The PDK used here is IHP SG13G2 with a modified .lib file: the timing, capacitance and power values were changed, while the .lef, .gds and wire RC files are unchanged. All results below are for the modified .lib, and differ from what the original PDK gives.

--- config.mk ---
export PLATFORM = ihp-sg13g2
export DESIGN_NAME = led_share_arbiter
export DESIGN_NICKNAME = d
export VERILOG_FILES = /design/src/rtl/led_share_arbiter.sv
export SDC_FILE = /design/constraint.sdc
export NUM_CORES = 1
export LEC_CHECK = 0
export BUFFER_PORTS_ARGS = -buffer_cell sg13g2_buf_4
export CAP_MARGIN = 30
export CORE_UTILIZATION = 40
export DETAILED_ROUTE_END_ITERATION = 16
export GPL_TIMING_DRIVEN = 0
export LIB_FILES = /design/modified/sg13g2_stdcell_typ_1p20V_25C.lib
export PLACE_DENSITY = 0.68
export SLEW_MARGIN = 25
export SYNTH_ARGS = -nofsm -noshare
export SYNTH_HDL_FRONTEND = slang
export SYNTH_SLANG_ARGS = --single-unit
--- constraint.sdc ---
create_clock -name clk_clk -period 3.11 [get_ports clk_clk]
set_clock_uncertainty 0.15 [all_clocks]
set_input_delay 0.622 -clock clk_clk [delete_from_list [all_inputs] [get_ports clk_clk]]
set_output_delay 0.622 -clock clk_clk [all_outputs]
set_load 0.01 [all_outputs]
--- src/rtl/led_share_arbiter.sv ---
// led_share_arbiter
//   Round-robin arbiter that shares the board's user LEDs between NUM_REQ
//   requesters. Request 0 is the HPS LED PIO export; the others are fabric
//   status sources. Only one owner drives the LEDs at a time. A blanking gap
//   separates consecutive owners. A hold-time limit forces a handover when an
//   owner has held the LEDs too long while others are waiting.
//
// Ports
//   clk_clk      in   1                single clock for all logic
//   reset_reset  in   1                synchronous, active-high reset
//   req          in   NUM_REQ          level request per requester
//   value        in   NUM_REQ*LED_W    flat LED patterns, requester i at [i*LED_W +: LED_W]
//   grant        out  NUM_REQ          one-hot current owner, zero when none
//   owner_id     out  clog2(NUM_REQ)   index of the current or last owner
//   leds         out  LED_W            registered LED drive
//   timeout      out  1                one-cycle pulse on a forced handover

module led_share_arbiter #(
    parameter int              NUM_REQ    = 4,
    parameter int              LED_W      = 10,
    parameter int              MAX_HOLD   = 1000,
    parameter int              GAP_CYCLES = 2,
    parameter logic [LED_W-1:0] IDLE_VALUE = '0
) (
    input  logic                         clk_clk,
    input  logic                         reset_reset,
    input  logic [NUM_REQ-1:0]           req,
    input  logic [NUM_REQ*LED_W-1:0]     value,
    output logic [NUM_REQ-1:0]           grant,
    output logic [$clog2(NUM_REQ)-1:0]   owner_id,
    output logic [LED_W-1:0]             leds,
    output logic                         timeout
);

    localparam int ID_W   = $clog2(NUM_REQ);
    localparam int HOLD_W = ($clog2(MAX_HOLD + 1) < 1) ? 1 : $clog2(MAX_HOLD + 1);
    localparam int GAP_W  = ($clog2(GAP_CYCLES + 1) < 1) ? 1 : $clog2(GAP_CYCLES + 1);

    // hold_cnt reads k-1 during the k-th owned cycle, so triggering at
    // MAX_HOLD-1 gives each owner exactly MAX_HOLD cycles before handover.
    localparam logic [HOLD_W-1:0] HOLD_SAT  = HOLD_W'(MAX_HOLD);
    localparam logic [HOLD_W-1:0] HOLD_TRIG = (MAX_HOLD == 0) ? '0 : HOLD_W'(MAX_HOLD - 1);
    localparam logic [GAP_W-1:0]  GAP_LOAD  = (GAP_CYCLES == 0) ? '0 : GAP_W'(GAP_CYCLES - 1);

    typedef enum logic [1:0] {
        IDLE,
        OWN,
        GAP
    } state_t;

    state_t              state, state_next;
    logic [NUM_REQ-1:0]  grant_next;
    logic [ID_W-1:0]     owner_next;
    logic [LED_W-1:0]    leds_next;
    logic                timeout_next;
    logic [HOLD_W-1:0]   hold_cnt, hold_next;
    logic [GAP_W-1:0]    gap_cnt, gap_next;

    logic                win_found;
    logic [ID_W-1:0]     win_idx;
    logic [ID_W-1:0]     cand;
    int                  idx;
    logic [NUM_REQ-1:0]  owner_mask;
    logic                others_waiting;
    logic                limit_hit;

    // Round-robin search starting just after the last owner. Because the
    // previous owner is examined last, a forced-out owner that keeps its
    // request high naturally queues behind everyone else.
    always_comb begin
        win_found = 1'b0;
        win_idx   = '0;
        idx       = 0;
        cand      = '0;
        for (int i = 1; i <= NUM_REQ; i++) begin
            idx = int'(owner_id) + i;
            if (idx >= NUM_REQ) begin
                idx = idx - NUM_REQ;
            end
            cand = ID_W'(idx);
            if (!win_found && req[cand]) begin
                win_found = 1'b1;
                win_idx   = cand;
            end
        end
    end

    // Helper terms for the ownership state: who else is asking, and whether
    // the current owner has used up its allowance.
    always_comb begin
        owner_mask     = NUM_REQ'(1) << owner_id;
        others_waiting = |(req & ~owner_mask);
        limit_hit      = (MAX_HOLD != 0) && (hold_cnt >= HOLD_TRIG);
    end

    // Next-state and next-output logic. Every output is computed here and
    // registered below, so the pins never see combinational glitches.
    always_comb begin
        state_next   = state;
        grant_next   = grant;
        owner_next   = owner_id;
        leds_next    = leds;
        timeout_next = 1'b0;
        hold_next    = hold_cnt;
        gap_next     = gap_cnt;

        case (state)
            IDLE: begin
                grant_next = '0;
                leds_next  = IDLE_VALUE;
                if (win_found) begin
                    state_next = OWN;
                    grant_next = NUM_REQ'(1) << win_idx;
                    owner_next = win_idx;
                    leds_next  = value[win_idx*LED_W +: LED_W];
                    hold_next  = '0;
                end
            end

            OWN: begin
                leds_next = value[owner_id*LED_W +: LED_W];
                if (hold_cnt != HOLD_SAT) begin
                    hold_next = hold_cnt + HOLD_W'(1);
                end
                // A voluntary release wins over a coincident limit hit, so
                // timeout only fires while the owner is still requesting.
                if (!req[owner_id] || (limit_hit && others_waiting)) begin
                    timeout_next = req[owner_id];
                    grant_next   = '0;
                    leds_next    = IDLE_VALUE;
                    hold_next    = '0;
                    gap_next     = GAP_LOAD;
                    state_next   = (GAP_CYCLES == 0) ? IDLE : GAP;
                end
            end

            GAP: begin
                grant_next = '0;
                leds_next  = IDLE_VALUE;
                if (gap_cnt == '0) begin
                    state_next = IDLE;
                end else begin
                    gap_next = gap_cnt - GAP_W'(1);
                end
            end

            default: begin
                state_next = IDLE;
                grant_next = '0;
                leds_next  = IDLE_VALUE;
            end
        endcase
    end

    // State and output registers. Reset parks the arbiter idle with the last
    // owner set to NUM_REQ-1 so requester 0 has top priority afterwards.
    always_ff @(posedge clk_clk) begin
        if (reset_reset) begin
            state    <= IDLE;
            grant    <= '0;
            owner_id <= ID_W'(NUM_REQ - 1);
            leds     <= IDLE_VALUE;
            timeout  <= 1'b0;
            hold_cnt <= '0;
            gap_cnt  <= '0;
        end else begin
            state    <= state_next;
            grant    <= grant_next;
            owner_id <= owner_next;
            leds     <= leds_next;
            timeout  <= timeout_next;
            hold_cnt <= hold_next;
            gap_cnt  <= gap_next;
        end
    end

endmodule
--- ihp-sg13g2_excerpts/config.mk ---
# From ihp-sg13g2/config.mk (excerpt)
# The design's config.mk overrides what is set with ?=.
export DONT_USE_CELLS += \
sg13g2_lgcp_1 \
sg13g2_sighold \
sg13g2_slgcp_1 \
sg13g2_dfrbp_2
export MIN_ROUTING_LAYER    ?= Metal2
export MAX_ROUTING_LAYER    ?= Metal5
--- ihp-sg13g2_excerpts/tech.lef ---
# From ihp-sg13g2/lef/sg13g2_tech.lef (excerpt)
LAYER Metal1
  TYPE ROUTING ;
  DIRECTION HORIZONTAL ;
  PITCH 0.42 ;
  WIDTH 0.16 ;
END Metal1
LAYER Metal2
  TYPE ROUTING ;
  DIRECTION VERTICAL ;
  PITCH 0.48 ;
  WIDTH 0.20 ;
END Metal2
LAYER Metal3
  TYPE ROUTING ;
  DIRECTION HORIZONTAL ;
  PITCH 0.42 ;
  WIDTH 0.20 ;
END Metal3
LAYER Metal4
  TYPE ROUTING ;
  DIRECTION VERTICAL ;
  PITCH 0.48 ;
  WIDTH 0.20 ;
END Metal4
LAYER Metal5
  TYPE ROUTING ;
  DIRECTION HORIZONTAL ;
  PITCH 0.42 ;
  WIDTH 0.20 ;
END Metal5
# From ihp-sg13g2/lef/sg13g2_stdcell.lef (excerpt)
SITE CoreSite
  CLASS CORE ;
  SIZE 0.48 BY 3.78 ;
END CoreSite
--- ihp-sg13g2_excerpts/setRC.tcl ---
# From ihp-sg13g2/setRC.tcl (excerpt)
# Resistance in kohm and capacitance in pF, per um of wire. Final timing uses extracted values instead.
set_layer_rc -layer Metal2 -resistance 2.53519E-03 -capacitance 1.69121E-04
set_layer_rc -layer Metal3 -resistance 1.54329E-03 -capacitance 1.82832E-04
set_layer_rc -layer Metal4 -resistance 6.31424E-04 -capacitance 1.66454E-04
set_layer_rc -layer Metal5 -resistance 6.84051E-04 -capacitance 8.57431E-05
set_wire_rc -signal -resistance 2.07259E-03 -capacitance 1.73072E-04
set_wire_rc -clock -resistance 2.48603E-03 -capacitance 1.44812E-04
--- ihp-sg13g2_excerpts/modified/cells.lib ---
/* Modified .lib (not the original IHP SG13G2 values) */
/* Excerpt of the modified library that the flow read. It holds, for a selection of cell families,
   the type with the most instances after synthesis of run 1. It also covers part of the worst setup
   path after layout of run 1. Some of that path's arcs have their delay table, with only the index
   points near the path's slews and loads. Where several tables fit an arc's edges, the slowest sets
   its delay; tables that set no delay on this path are left out. Further tables are examples, with
   their first few index points only. Everything else is left out. */
/* /design/modified/sg13g2_stdcell_typ_1p20V_25C.lib (modified) */
library (sg13g2_stdcell_typ_1p20V_25C) {
  delay_model : table_lookup;
  capacitive_load_unit (1,pf);
  leakage_power_unit : "1pW";
  time_unit : "1ns";
  voltage_unit : "1V";
  nom_voltage : 1.2;
  power_lut_template (POWER_7x7ds1) {
    variable_1 : input_transition_time;
    variable_2 : total_output_net_capacitance;
  }
  lu_table_template (TIMING_DELAY_7x7ds1) {
    variable_1 : input_net_transition;
    variable_2 : total_output_net_capacitance;
  }
  power_lut_template (passive_POWER_7x1ds1) {
    variable_1 : input_transition_time;
  }
  cell (sg13g2_a221oi_1) {
    area : 14.5152;
    cell_leakage_power : 197.32;
    pin (Y) {
      direction : "output";
      function : "!((A1*A2)+(B1*B2)+C1)";
      max_capacitance : 0.3;
      timing () {
        related_pin : "B2";
        timing_sense : negative_unate;
        timing_type : combinational;
        when : "(A1 * !A2 * B1 * !C1)";
        cell_rise (TIMING_DELAY_7x7ds1) {
          index_1 ("0.0186, 0.0966");
          index_2 ("0.001, 0.0234");
          values ( \
            "0.201792, 0.576972", \
            "0.256182, 0.634669" \
          );
        }
      }
    }
    pin (A1) {
      direction : "input";
      capacitance : 0.00278856;
    }
    pin (A2) {
      direction : "input";
      capacitance : 0.00282232;
    }
    pin (B1) {
      direction : "input";
      capacitance : 0.00274906;
    }
    pin (B2) {
      direction : "input";
      capacitance : 0.00283935;
    }
    pin (C1) {
      direction : "input";
      capacitance : 0.00268455;
    }
  }
  cell (sg13g2_and4_1) {
    area : 14.5152;
    cell_leakage_power : 199.001;
    pin (X) {
      direction : "output";
      function : "(A*B*C*D)";
      max_capacitance : 0.3;
      timing () {
        related_pin : "A";
        timing_sense : positive_unate;
        timing_type : combinational;
        cell_rise (TIMING_DELAY_7x7ds1) {
          index_1 ("0.0186, 0.0966, 0.174");
          index_2 ("0.001, 0.0234, 0.039");
          values ( \
            "0.131988, 0.228114, 0.280973", \
            "0.166878, 0.263799, 0.316564", \
            "0.195373, 0.293358, 0.346475" \
          );
        }
      }
      internal_power () {
        related_pin : "D";
        rise_power (POWER_7x7ds1) {
          index_1 ("0.0186, 0.0966");
          index_2 ("0.001, 0.0234, 0.039");
          values ( \
            "0.0166304, 0.0170218, 0.0170838", \
            "0.0163071, 0.0167992, 0.0168468" \
          );
        }
      }
    }
    pin (A) {
      direction : "input";
      capacitance : 0.00199061;
    }
    pin (B) {
      direction : "input";
      capacitance : 0.00209646;
    }
    pin (C) {
      direction : "input";
      capacitance : 0.0020926;
    }
    pin (D) {
      direction : "input";
      capacitance : 0.00209929;
    }
  }
  cell (sg13g2_buf_1) {
    area : 7.2576;
    cell_leakage_power : 205.19;
    pin (X) {
      direction : "output";
      function : "A";
      max_capacitance : 0.3;
      timing () {
        related_pin : "A";
        timing_sense : positive_unate;
        timing_type : combinational;
        cell_rise (TIMING_DELAY_7x7ds1) {
          index_1 ("0.0186, 0.0966");
          index_2 ("0.001, 0.0234, 0.039, 0.0648");
          values ( \
            "0.101887, 0.236396, 0.325727, 0.473179", \
            "0.170097, 0.305917, 0.395394, 0.542614" \
          );
        }
      }
    }
    pin (A) {
      direction : "input";
      capacitance : 0.00192388;
    }
  }
  cell (sg13g2_dfrbpq_1) {
    area : 48.9888;
    cell_leakage_power : 515.621;
    pin (Q) {
      direction : "output";
      function : "IQ";
      max_capacitance : 0.3;
      timing () {
        related_pin : "CLK";
        timing_sense : non_unate;
        timing_type : rising_edge;
        cell_rise (TIMING_DELAY_7x7ds1) {
          index_1 ("0.0186, 0.0966");
          index_2 ("0.001, 0.0234");
          values ( \
            "0.218837, 0.310178", \
            "0.271436, 0.363583" \
          );
        }
      }
    }
    pin (CLK) {
      direction : "input";
      capacitance : 0.00221574;
      internal_power () {
        rise_power (passive_POWER_7x1ds1) {
          index_1 ("0.0186, 0.0966");
          values ( \
            "0.0138085, 0.0133256" \
          );
        }
      }
    }
    pin (D) {
      direction : "input";
      capacitance : 0.0011357;
    }
    pin (RESET_B) {
      direction : "input";
      capacitance : 0.00406933;
    }
    ff (IQ,IQN) {
      clear : "RESET_B'";
      clocked_on : "CLK";
      next_state : "D";
    }
  }
  cell (sg13g2_inv_1) {
    area : 5.4432;
    cell_leakage_power : 93.8748;
    pin (Y) {
      direction : "output";
      function : "!(A)";
      max_capacitance : 0.3;
      timing () {
        related_pin : "A";
        timing_sense : negative_unate;
        timing_type : combinational;
        cell_rise (TIMING_DELAY_7x7ds1) {
          index_1 ("0.0186, 0.0966, 0.174");
          index_2 ("0.001, 0.0234");
          values ( \
            "0.0294075, 0.121403", \
            "0.0569618, 0.182152", \
            "0.0707268, 0.230273" \
          );
        }
      }
    }
    pin (A) {
      direction : "input";
      capacitance : 0.00260938;
    }
  }
  cell (sg13g2_mux2_1) {
    area : 18.144;
    cell_leakage_power : 394.142;
    pin (X) {
      direction : "output";
      function : "(!S*A0)+(S*A1)";
      max_capacitance : 0.3;
      timing () {
        related_pin : "S";
        timing_sense : negative_unate;
        timing_type : combinational;
        when : "(A0 * !A1)";
        cell_fall (TIMING_DELAY_7x7ds1) {
          index_1 ("0.174, 0.3294, 0.6408");
          index_2 ("0.001, 0.0234, 0.039");
          values ( \
            "0.313091, 0.419828, 0.478793", \
            "0.362527, 0.469416, 0.528219", \
            "0.434836, 0.541764, 0.60072" \
          );
        }
      }
      internal_power () {
        related_pin : "S";
        rise_power (POWER_7x7ds1) {
          index_1 ("0.0186, 0.0966, 0.174");
          index_2 ("0.001, 0.0234, 0.039");
          values ( \
            "0.0130705, 0.0136186, 0.0136582", \
            "0.012939, 0.0134593, 0.0135434", \
            "0.0128941, 0.0133124, 0.0134011" \
          );
        }
      }
    }
    pin (A0) {
      direction : "input";
      capacitance : 0.00250249;
    }
    pin (A1) {
      direction : "input";
      capacitance : 0.00259615;
    }
    pin (S) {
      direction : "input";
      capacitance : 0.00454528;
    }
  }
  cell (sg13g2_nand2_1) {
    area : 7.2576;
    cell_leakage_power : 137.305;
    pin (Y) {
      direction : "output";
      function : "!(A*B)";
      max_capacitance : 0.3;
    }
    pin (A) {
      direction : "input";
      capacitance : 0.00320338;
    }
    pin (B) {
      direction : "input";
      capacitance : 0.00330571;
    }
  }
  cell (sg13g2_nand2b_1) {
    area : 9.072;
    pin (Y) {
      direction : "output";
      function : "!(!A_N*B)";
      max_capacitance : 0.3;
      timing () {
        related_pin : "A_N";
        timing_sense : positive_unate;
        timing_type : combinational;
        cell_rise (TIMING_DELAY_7x7ds1) {
          index_1 ("0.0966, 0.174");
          index_2 ("0.001, 0.0234");
          values ( \
            "0.0965484, 0.171178", \
            "0.120317, 0.195629" \
          );
        }
      }
    }
    pin (A_N) {
      direction : "input";
      capacitance : 0.00248882;
    }
    pin (B) {
      direction : "input";
      capacitance : 0.00335816;
    }
  }
  cell (sg13g2_nor3_1) {
    area : 9.072;
    cell_leakage_power : 108.396;
    pin (Y) {
      direction : "output";
      function : "!(A+B+C)";
      max_capacitance : 0.3;
      timing () {
        related_pin : "A";
        timing_sense : negative_unate;
        timing_type : combinational;
        cell_rise (TIMING_DELAY_7x7ds1) {
          index_1 ("0.0186, 0.0966");
          index_2 ("0.001, 0.0234");
          values ( \
            "0.14816, 0.531912", \
            "0.197516, 0.584759" \
          );
        }
      }
    }
    pin (A) {
      direction : "input";
      capacitance : 0.00310131;
    }
    pin (B) {
      direction : "input";
      capacitance : 0.00311293;
    }
    pin (C) {
      direction : "input";
      capacitance : 0.00298572;
    }
  }
  cell (sg13g2_o21ai_1) {
    area : 9.072;
    cell_leakage_power : 197.558;
    pin (Y) {
      direction : "output";
      function : "!((A1+A2)*B1)";
      max_capacitance : 0.3;
      timing () {
        related_pin : "B1";
        timing_sense : negative_unate;
        timing_type : combinational;
        when : "(!A1 * A2)";
        cell_fall (TIMING_DELAY_7x7ds1) {
          index_1 ("0.0186, 0.0966");
          index_2 ("0.001, 0.0234");
          values ( \
            "0.0345017, 0.141726", \
            "0.0579901, 0.186343" \
          );
        }
      }
    }
    pin (A1) {
      direction : "input";
      capacitance : 0.00293325;
    }
    pin (A2) {
      direction : "input";
      capacitance : 0.00290632;
    }
    pin (B1) {
      direction : "input";
      capacitance : 0.00279238;
    }
  }
  cell (sg13g2_or4_1) {
    area : 14.5152;
    cell_leakage_power : 129.073;
    pin (X) {
      direction : "output";
      function : "(A+B+C+D)";
      max_capacitance : 0.3;
      timing () {
        related_pin : "A";
        timing_sense : positive_unate;
        timing_type : combinational;
        cell_fall (TIMING_DELAY_7x7ds1) {
          index_1 ("0.0186, 0.0966, 0.174");
          index_2 ("0.001, 0.0234");
          values ( \
            "0.206821, 0.303354", \
            "0.235886, 0.332396", \
            "0.256853, 0.354058" \
          );
        }
      }
    }
    pin (A) {
      direction : "input";
      capacitance : 0.00209616;
    }
    pin (B) {
      direction : "input";
      capacitance : 0.00202269;
    }
    pin (C) {
      direction : "input";
      capacitance : 0.00199616;
    }
    pin (D) {
      direction : "input";
      capacitance : 0.00192965;
    }
  }
  cell (sg13g2_tiehi) {
    area : 7.2576;
    cell_leakage_power : 90.0025;
    pin (L_HI) {
      direction : "output";
      function : "1";
    }
  }
  cell (sg13g2_xnor2_1) {
    area : 14.5152;
    cell_leakage_power : 389.534;
    pin (Y) {
      direction : "output";
      function : "!(A^B)";
      max_capacitance : 0.3;
      timing () {
        related_pin : "A";
        timing_sense : non_unate;
        timing_type : combinational;
        cell_rise (TIMING_DELAY_7x7ds1) {
          index_1 ("0.0186, 0.0966, 0.174");
          index_2 ("0.001, 0.0234, 0.039");
          values ( \
            "0.0810502, 0.277758, 0.411757", \
            "0.122087, 0.325689, 0.46023", \
            "0.14758, 0.367087, 0.50279" \
          );
        }
      }
    }
    pin (A) {
      direction : "input";
      capacitance : 0.0062964;
    }
    pin (B) {
      direction : "input";
      capacitance : 0.00569891;
    }
  }
}
(results with the modified .lib)
The excerpt's cells in the synthesized netlist of run 1
cells by type
  cell                           number  area of all instances (µm²)
  nand2_1                        36      261.3
  dfrbpq_1                       31      1518.7
  mux2_1                         31      562.5
  and4_1                         30      435.5
  o21ai_1                        16      145.2
  or4_1                          15      217.7
  nor3_1                         15      136.1
  nand2b_1                       14      127.0
  inv_1                          13      70.8
  a221oi_1                       12      174.2
  buf_1                          12      87.1
  xnor2_1                        5       72.6
  tiehi                          1       7.3
  types not in the excerpt (19)  79      939.7
  total                          310     4755.4

Worst setup path after layout of run 1, arc by arc
Loads are pin plus wire capacitance. Wire resistance can move a delay away from a plain table lookup.

launch
  path type = reg2reg
  launch clock arrival = 0.5009 ns

arcs
  cell      timing arc  edges         wire delay to the input (ns)  input transition (ns)  fanout  load capacitance (pF)  arc delay (ns)
  dfrbpq_1  CLK to Q    rise to rise  0.0000                        0.0756                 2       0.0139                 0.3100
  buf_8     A to X      rise to rise  0.0001                        0.0908                 3       0.0164                 0.1988
  buf_4     A to X      rise to rise  0.0000                        0.0510                 8       0.0416                 0.2488
  nand2b_1  A_N to Y    rise to rise  0.0010                        0.1167                 2       0.0099                 0.1325
  o21ai_1   B1 to Y     rise to fall  0.0001                        0.0698                 1       0.0052                 0.0727
  a221oi_1  B2 to Y     fall to rise  0.0000                        0.0684                 1       0.0079                 0.3535
  buf_8     A to X      rise to rise  0.0000                        0.3179                 5       0.0405                 0.3446
  buf_1     A to X      rise to rise  0.0002                        0.0926                 4       0.0250                 0.3111
  mux2_1    S to X      rise to fall  0.0003                        0.2215                 1       0.0042                 0.3432
  or4_1     A to X      fall to fall  0.0000                        0.0616                 1       0.0107                 0.2644

end of the path
  arrival = 3.0825 ns
  required time = 3.2969 ns
  setup slack = 0.2144 ns

(results with the modified .lib)
==> flow_summary.yaml, run 1 <==
die:
  core_area_sq_um: 11500
  io_pins: 63
  die_w_um: 144
  rows: 28
  initial_core_util_pct: 41.4
  tapCellCount: 0
  dieArea_sq_um: 20700
  die_h_um: 144
cells_and_area:
  final_util_pct: 54.6
  fill_cells: 684
  design_area_sq_um: 6270
  diodes: 0
  layout.nets: 485
  drive_gt1_share_pct: 25.3
  areaGrowthSynthToFinish_pct: 31.7
  final_cells: 438
placed_design:
  port_buffers: 62
  globalplace.congestion: 0.524
  dpl.hpwl_um: 9780
  dpl.cell_count: 426
  dpl-instance-area_sq_um: 6050
synth:
  synth_most_common_cell: "nand2_1"
  syn_area_per_cell_sq_um: 15.3
  syn_inst: 310
  netlist_top_cells_area: "dfrbpq_1 32%, mux2_1 12%, and4_1 9.2%"
  synth.distinct_cells: 32
  yosysWarnings: 1
  synth_common_cells: "36 x nand2_1, 31 x dfrbpq_1, 31 x mux2_1, 30 x and4_1, 16 x o21ai_1"
  synth_top_area_cell: "dfrbpq_1"
  syn-cell-area_sq_um: 4760
  ys_ff_latch: 31
  ys_seq_area_share_pct: 31.9
  yosys_most_used_dff: "dfrbpq_1"
  synth.top_cell.area_share_pct: 31.9
timing:
  period_minus_slack_ps: 2900
  hold_violations: 0
  drv_fanout: 0
  hold_slack_ps: 268
  rsz0062_at_grt: "no"
  worst_pin_slew_ps: 504
  slew_violations: 0
  post-route-period-util_pct: 93.1
  max_slew_margin_pct: 79.9
  setup_tns_ps: 0
  setup-violations-final: 0
  fmax_mhz: 345
flow_run:
  drv_cap: 0
clocking:
  cts_max_path_buffers: 2
  clk_latency_ps: 500
  numCtsBuffers: 9
  tritoncts: "done"
  cts_root_buf: "buf_4"
  ctsHtreeMaxLevel: 3
  clkTransAtPathRegs_ps: 80
  clock-sinks: 31
  cts_hold_buf: 0
pwr:
  ir_drop_mv: 3.22
  power_density_nw_per_um2: 235
  power.leakage_uw: 0.554
worst_setup_path:
  cp-endpoint: "leds[6]"
  r2r_cells: 9
  startpoint_type: "register"
  critPathRequiredTime_ps: 3300
  critPathLaunch: "owner_id[0]"
  worstPathMaxFanout: 8
  cp.arrival_ps: 3080
  critical_path_class: "reg -> reg"
  r2r-start: "owner_id[0]"
  r2r_end: "leds[6]"
  rrSetupSlack_ps: 210
  crit_path_end_kind: "register"
status:
  status: "complete, no violations"
grt:
  grt_pass1_wl_um: 19200
  grt_max_degree: 9
  first_global_vias: 2943
  gr-total-overflow: 0
  grtUsageTotal_pct: 8.21
  antenna_found_initial: 0
min_path:
  worst_hold_path_type: "reg -> reg"
drt:
  vias_per_cell: 6.34
  drt-initial-drc-count: 244
  drtAntennaViolNets: 0
  drc: 0
  routedWlPerCell_um: 27.9
  wl_um: 12200
  first_pass_iters: 4
  vias: 2776
## per-layer routing
metal   vias to the layer above  track usage (%)  routed length, um  part of all wire (%)
Metal5                        -                0                  0                     0
Metal4                        0            0.682                779                   6.4
Metal3                      108             13.4               5670                    46
Metal2                     1260             19.6               5770                    47
Metal1                     1408                -                  -                     -
## power breakdown
group | internal, uW | switching [uW]
Clock | 143 | 78.8
Sequential | 737 | 11.5
Combinational | 296 | 206
## final cells by class
cell class                      count  area [sq um]  share of cell area (%)
Multi-Input combinational cell    236          2810                    44.9
Sequential cell                    31          1520                    24.2
Tie cell                           31           225                    3.59
Clock buffer                       10           140                    2.23
Buffer                             29           356                    5.68
Inverter                           13          70.8                    1.13
Timing Repair Buffer               88          1140                    18.2
## sequential cells by signal (all words and copies together) (netlist names)
signal and flops:
hold_cnt 10, state 2, timeout 1, grant 4, owner_id 2, gap_cnt 2
leds 10
## kinds of logic after synthesis
kind of cell | count (synthesis) | synth area share, %
muxes | 32 | 12.6
DFF | 31 | 31.9
and+or+nand+nor | 154 | 33.7
buffers and inverters | 42 | 8.97
AOI/OAI and AO/OA | 45 | 11.1
xor gates and xnor gates | 5 | 1.53
other | 1 | 0.153
## layout by cell type, fill, tap and decap left out
master,netlist,layout
buf_4,5,79
nand2_1,36,35
mux2_1,31,31
dfrbpq_1,31,31
tiehi,1,31
and4_1,30,30
buf_1,12,26
o21ai_1,16,16
or4_1,15,15
buf_2,6,15
nand2b_1,14,14
nor3_1,15,14
nand3_1,13,13
inv_1,13,13
a221oi_1,12,12
buf_8,6,7
nor2_1,6,6
a21oi_2,6,6
and2_1,6,6
xnor2_1,5,5
or2_1,4,4
a21oi_1,4,4
a21o_1,4,4
or3_1,3,3
nor4_1,3,3
nand4_1,3,3
a22oi_1,3,3
nor3_2,1,2
and3_1,2,2
nand2_2,1,2
nor2b_1,2,2
mux4_1,1,1
## how the worst min path moves through the flow
| stage | start | to | slack [ps] | cells after the start |
|---|---|---|---|---|
| after detailed placement | grant[0] | grant[0] | 250 | 2 |
| after global placement | grant[0] | grant[0] | 240 | 2 |
| after global routing | reset_reset | state[0] | 260 | 2 |
| after CTS | reset_reset | state[0] | 270 | 2 |
| after floorplan | gap_cnt[1] | gap_cnt[1] | 230 | 2 |
| final | grant[0] | grant[0] | 270 | 2 |
## stage by stage
stage	worst slack, ps	power (uW)
floorplan	676	1050
global placement	130	1210
detailed placement	-545	1250
CTS	2.30	1470
global route	18.9	1540
finish	214	1470
## critical path, stage by stage, from the launching register on
cell	delay, ps
dfrbpq_1	310
buf_8	200
buf_4	250
nand2b_1	130
o21ai_1	70
a221oi_1	350
buf_8	340
buf_1	310
mux2_1	340
or4_1	260
## what timing repair did
item / in CTS / in global routing
pin swaps: 0 / 2
setup buffers: 2 / 0
setup endpoints to repair: 14 / 13
gates resized for setup: 6 / 13
No activity file was read; power rests on OpenSTA's default activity.
==> run 2: changes to the inputs <==
--- a/config.mk
+++ b/config.mk
@@ -5,8 +5,9 @@
 export SDC_FILE = /design/constraint.sdc
 export NUM_CORES = 1
 export LEC_CHECK = 0
-export BUFFER_PORTS_ARGS = -buffer_cell sg13g2_buf_4
+export BUFFER_PORTS_ARGS = -buffer_cell sg13g2_buf_2
 export CAP_MARGIN = 30
+export CORE_MARGIN = 24
 export CORE_UTILIZATION = 40
 export DETAILED_ROUTE_END_ITERATION = 16
 export GPL_TIMING_DRIVEN = 0
(results with the modified .lib)
==> run 2 against run 1 <==
  * Non-clock buffer count down 1
  * Wire length up 3.4%
  * Critical path depth rose by 1
  * Die area up 19%
  * Clock-buffer cell count did not move
  * Global-route usage shrank 0.99 points
  * Core utilization down 3.3 points
  * Design area down 5.7%
  * Combinational power fell by 7.0%
  * Via count decreased by 1.9%
  * Sequential share of layout area grew 1.5 points
  * Hold slack worse by 7.7 ps
==> flow_summary.yaml, run 2 (synthesized netlist as in run 1, its figures left out) <==
pwr:
  power_uw: 1440
  p_seq_share_pct: 51.7
  power_density_nw_per_um2: 245
  clkPwrFrac_pct: 15.9
  swShare_pct: 21.0
  switchingPower_uw: 304
  ir_drop_mv: 2.37
  power.leakage_uw: 0.584
  p_int_uw: 1140
  combPwrFrac_pct: 32.4
die:
  die_h_um: 157
  tapCellCount: 0
  die_w_um: 157
  dieArea_sq_um: 24700
  initial_core_util_pct: 41.2
  rows: 28
  io_pins: 63
  core_area_sq_um: 11500
timing:
  hold_slack_ps: 260
  rsz0062_at_grt: "no"
  setup-violations-final: 0
  hold_violations: 0
  slew_violations: 0
  drv_fanout: 0
  max_slew_margin_pct: 78.4
  period_minus_slack_ps: 2910
  fmax_mhz: 343
  post-route-period-util_pct: 93.7
  worst_pin_slew_ps: 541
  fin_ws_ps: 197
clocking:
  cts_max_path_buffers: 2
  clock-sinks: 31
  tritoncts: "done"
  clk_latency_ps: 510
  clkTransAtPathRegs_ps: 80
  ctsHtreeMaxLevel: 3
  cts_root_buf: "buf_4"
  numCtsBuffers: 9
worst_setup_path:
  r2r_cells: 10
  r2r_end: "leds[2]"
  startpoint_type: "register"
  r2r-start: "owner_id[1]"
  worstPathMaxFanout: 8
  rrSetupSlack_ps: 200
  critPathRequiredTime_ps: 3300
  critical_path_class: "reg -> reg"
  cp.arrival_ps: 3100
  crit_path_end_kind: "register"
drt:
  vias_per_cell: 6.23
  drc: 0
  vias: 2722
  drt-initial-drc-count: 284
  drtAntennaViolNets: 0
  first_pass_iters: 4
  wl_um: 12600
  routedWlPerCell_um: 28.9
cells_and_area:
  final_cells: 437
  biggestRegsByFlops: "hold_cnt x10, leds x10, grant x4"
  final_util_pct: 51.2
  layout_common_cells: "80 x buf_2, 36 x nand2_1, 31 x mux2_1, 31 x dfrbpq_1, 31 x tiehi"
  areaGrowthSynthToFinish_pct: 24.2
  drive_gt1_share_pct: 25.4
  diodes: 0
  final_common_cell: "buf_2"
  layout.nets: 484
placed_design:
  dp_slack_ps: -503
  port_buffers: 62
  dpl.cell_count: 426
  dpl.hpwl_um: 10000
  globalplace.congestion: 0.501
grt:
  gr-usage-metal2_pct: 17.4
  grt_pass1_wl_um: 19500
  first_global_vias: 2871
  grt_max_degree: 9
  metal4_usage_pct: 0.150
  use_metal3_pct: 11.9
  grtUsageTotal_pct: 7.22
  gr-total-overflow: 0
  antenna_found_initial: 0
  grt_busiest_layer: "Metal2"
min_path:
  hold_path_end: "grant[0]"
  worst_hold_path_type: "reg -> reg"
  min_from: "grant[0]"
  hold_path_depth: 2
status:
  status: "complete, no violations"
flow_run:
  drv_cap: 0
## run 2: how the worst max path moves through the flow
stage | startpoint | to | slack (ps) | depth (start not counted)
final | owner_id[1] | leds[2] | 200 | 10
after floorplan | req[3] | leds[0] | 680 | 6
after CTS | owner_id[0] | leds[2] | 20 | 10
after global routing | owner_id[1] | leds[2] | 9 | 10
after detailed placement | reset_reset | leds[6] | -500 | 10
after global placement | reset_reset | leds[6] | 220 | 8
## run 2: worst max-delay path: stages (launching register included)
cell      delay [ps]
dfrbpq_1         320
buf_4            250
buf_2            250
nor2_1           130
nand3_1          100
and3_1           150
buf_2            230
buf_4            300
buf_2            330
a221oi_1         260
or4_1            280
## run 2: repair_timing
item                                    CTS  global route
cloned                                    0             0
endpoints found under the setup margin   13            14
gates resized for setup                   6            12
setup buffers                             1             0
pin swaps                                 0             1
hold buffers                              0             0
## run 2: routing by layer
layer	share of wire [%]	wire (um)
Metal5	0.19	24
Metal4	4.8	608
Metal3	46	5850
Metal2	49	6150
## run 2: power groups by stage
stage                     Combinational [uW]  Sequential [uW]  Clock [uW]
after floorplan                          280              770           0
after global placement                   414              763           0
after detailed placement                 449              763           0
after CTS                                454              747         237
after global routing                     501              749         254
final                                    467              747         230
## run 2: stage by stage
stage / setup TNS [ps] / area (sq um)
3_5_place_dp: -3840 / 5710
3_3_place_gp: 0 / 5540
4_1_cts: 0 / 5870
2_1_floorplan: 0 / 4970
6_report: 0 / 5910
5_1_grt: 0 / 5910
## run 2: cell type report
class,instances,area [sq um]
buffer,29,356
clock buffer,10,140
fill,686,5620
inverter,13,70.8
multi-input combinational,236,2800
sequential,31,1520
tie,31,225
timing repair buffer,87,795
==> run 3: changes to the inputs <==
--- a/config.mk
+++ b/config.mk
@@ -7,10 +7,10 @@
 export LEC_CHECK = 0
 export BUFFER_PORTS_ARGS = -buffer_cell sg13g2_buf_2
 export CAP_MARGIN = 30
+export CORE_ASPECT_RATIO = 1.4
 export CORE_MARGIN = 24
 export CORE_UTILIZATION = 40
 export DETAILED_ROUTE_END_ITERATION = 16
-export GPL_TIMING_DRIVEN = 0
 export LIB_FILES = /design/modified/sg13g2_stdcell_typ_1p20V_25C.lib
 export PLACE_DENSITY = 0.68
 export SLEW_MARGIN = 25
==> constraint.sdc (replaced) <==
create_clock -name clk_clk -period 3.11 [get_ports clk_clk]
set_clock_uncertainty 0.15 [all_clocks]
set_input_delay 0.311 -clock clk_clk [delete_from_list [all_inputs] [get_ports clk_clk]]
set_output_delay 0.311 -clock clk_clk [all_outputs]
set_load 0.01 [all_outputs]
(results with the modified .lib)
==> run 3 against run 2 <==
  * Combinational power decreased by 20%
  * Total power decreased by 6.6%
  * Maximum frequency increased by 2.7%
  * Clock-buffer cell count unchanged
  * Via count decreased by 6.6%
  * Core utilization decreased by 2.3 points
  * Critical endpoint is now leds[9]
==> flow_summary.yaml, run 3 (synthesized netlist as in run 1, its figures left out) <==
status:
  status: "complete, no violations"
clocking:
  cts_resized: 0
  cts_max_path_buffers: 2
  numCtsBuffers: 9
  clock-sinks: 31
  cts_root_buf: "buf_4"
  tritoncts: "done"
  clkTransAtPathRegs_ps: 80
  ctsHtreeMaxLevel: 3
  clk_latency_ps: 500
  cts_hold_buf: 0
  cts_setup_buffers: 0
drt:
  first_pass_iters: 4
  drc: 0
  drt-initial-drc-count: 119
  drtAntennaViolNets: 0
  vias_per_cell: 6.04
  wl_um: 10400
  vias: 2542
  routedWlPerCell_um: 24.8
worst_setup_path:
  cp_slowest_cell: "a221oi_1"
  worstPathMaxFanout: 8
  r2r_cells: 7
  crit_path_end_kind: "register"
  critPathRequiredTime_ps: 3300
  max_stage_delay_ps: 430
  cp.arrival_ps: 3030
  critical_path_class: "reg -> reg"
  critical_path.most_common_cell: "buf_1"
  startpoint_type: "register"
  cp_cell_sequence: "buf_1, mux2_1, o21ai_1, nand2_1, buf_1, a221oi_1, or4_1"
pwr:
  power_density_nw_per_um2: 241
  ir_drop_mv: 1.34
  power.leakage_uw: 0.587
timing:
  fmax_mhz: 353
  fin_ws_ps: 274
  max_slew_margin_pct: 82.4
  hold_violations: 0
  worst_pin_slew_ps: 441
  rsz0062_at_grt: "no"
  slew_violations: 0
  setup-violations-final: 0
  setup_tns_ps: 0
  period_minus_slack_ps: 2840
  drv_fanout: 0
  post-route-period-util_pct: 91.2
placed_design:
  globalplace.congestion: 0.501
  port_buffers: 62
  dpl.hpwl_um: 8630
  dp_slack_ps: 184
die:
  initial_core_util_pct: 41.6
  core_area_sq_um: 11400
  io_pins: 63
  rows: 33
  die_h_um: 177
  dieArea_sq_um: 24800
  die_w_um: 140
  tapCellCount: 0
grt:
  grt_pass1_wl_um: 16200
  antenna_found_initial: 0
  first_global_vias: 2583
  grtUsageTotal_pct: 5.86
  grt_max_degree: 9
  gr-total-overflow: 0
cells_and_area:
  areaGrowthSynthToFinish_pct: 17.8
  diodes: 0
  biggestRegsByFlops: "hold_cnt x10, leds x10, grant x4"
  layout.nets: 468
  drive_gt1_share_pct: 19.7
  final_common_cell: "buf_2"
  fill_cells: 715
  layout_common_cells: "66 x buf_2, 36 x nand2_1, 35 x buf_1"
min_path:
  worst_hold_path_type: "in -> reg"
  hold_path_depth: 2
flow_run:
  drv_cap: 0
run 3: area by class of cell:
type | count | area, sq um | area share [%]
Timing Repair Buffer | 100 | 844 | 15.1
Clock buffer | 10 | 140 | 2.49
Tie cell | 31 | 225 | 4.02
Multi-Input combinational cell | 236 | 2800 | 50.0
Inverter | 13 | 70.8 | 1.26
Sequential cell | 31 | 1520 | 27.1
run 3: worst max-delay path, delay by kind of cell (launching register included):
| family | cells | cell delay (ps) |
|---|---|---|
| compound gates | 2 | 580 |
| buf+inv | 2 | 760 |
| flops | 1 | 370 |
| mux | 1 | 340 |
| simple gates | 2 | 460 |
run 3: final timing paths:
check	startpoint	to	slack [ps]
max	owner_id[0]	leds[9]	270
min	reset_reset	state[0]	30
max reg2reg	owner_id[0]	leds[9]	270
min reg2reg	grant[0]	grant[0]	280
run 3: routing by layer:
layer	part of all wire [%]	global-route usage (%)	vias to the layer above	routed length (um)
Metal5	0	0	-	0
Metal4	2.4	0	0	254
Metal2	57	16.1	1126	5920
Metal3	41	8.31	51	4250
Metal1	-	-	1365	-
run 3: through the flow:
stage	cells	cell area (sq um)	utilization (%)	total power, uW	hold WS (ps)
3_3_place_gp	411	5460	47.8	1140	248
4_1_cts	421	5600	49.0	1360	2.99
5_1_grt	421	5600	49.0	1410	16.7
6_report	421	5600	49.0	1350	33.4
2_1_floorplan	340	4970	-	1050	235
3_5_place_dp	411	5460	47.8	1140	248
run 3: where the power goes:
part           total (uW)  switching, uW  internal (uW)
clock network         223           79.5            143
logic                 375            172            202
registers             751           13.5            737
total                1350            265           1080
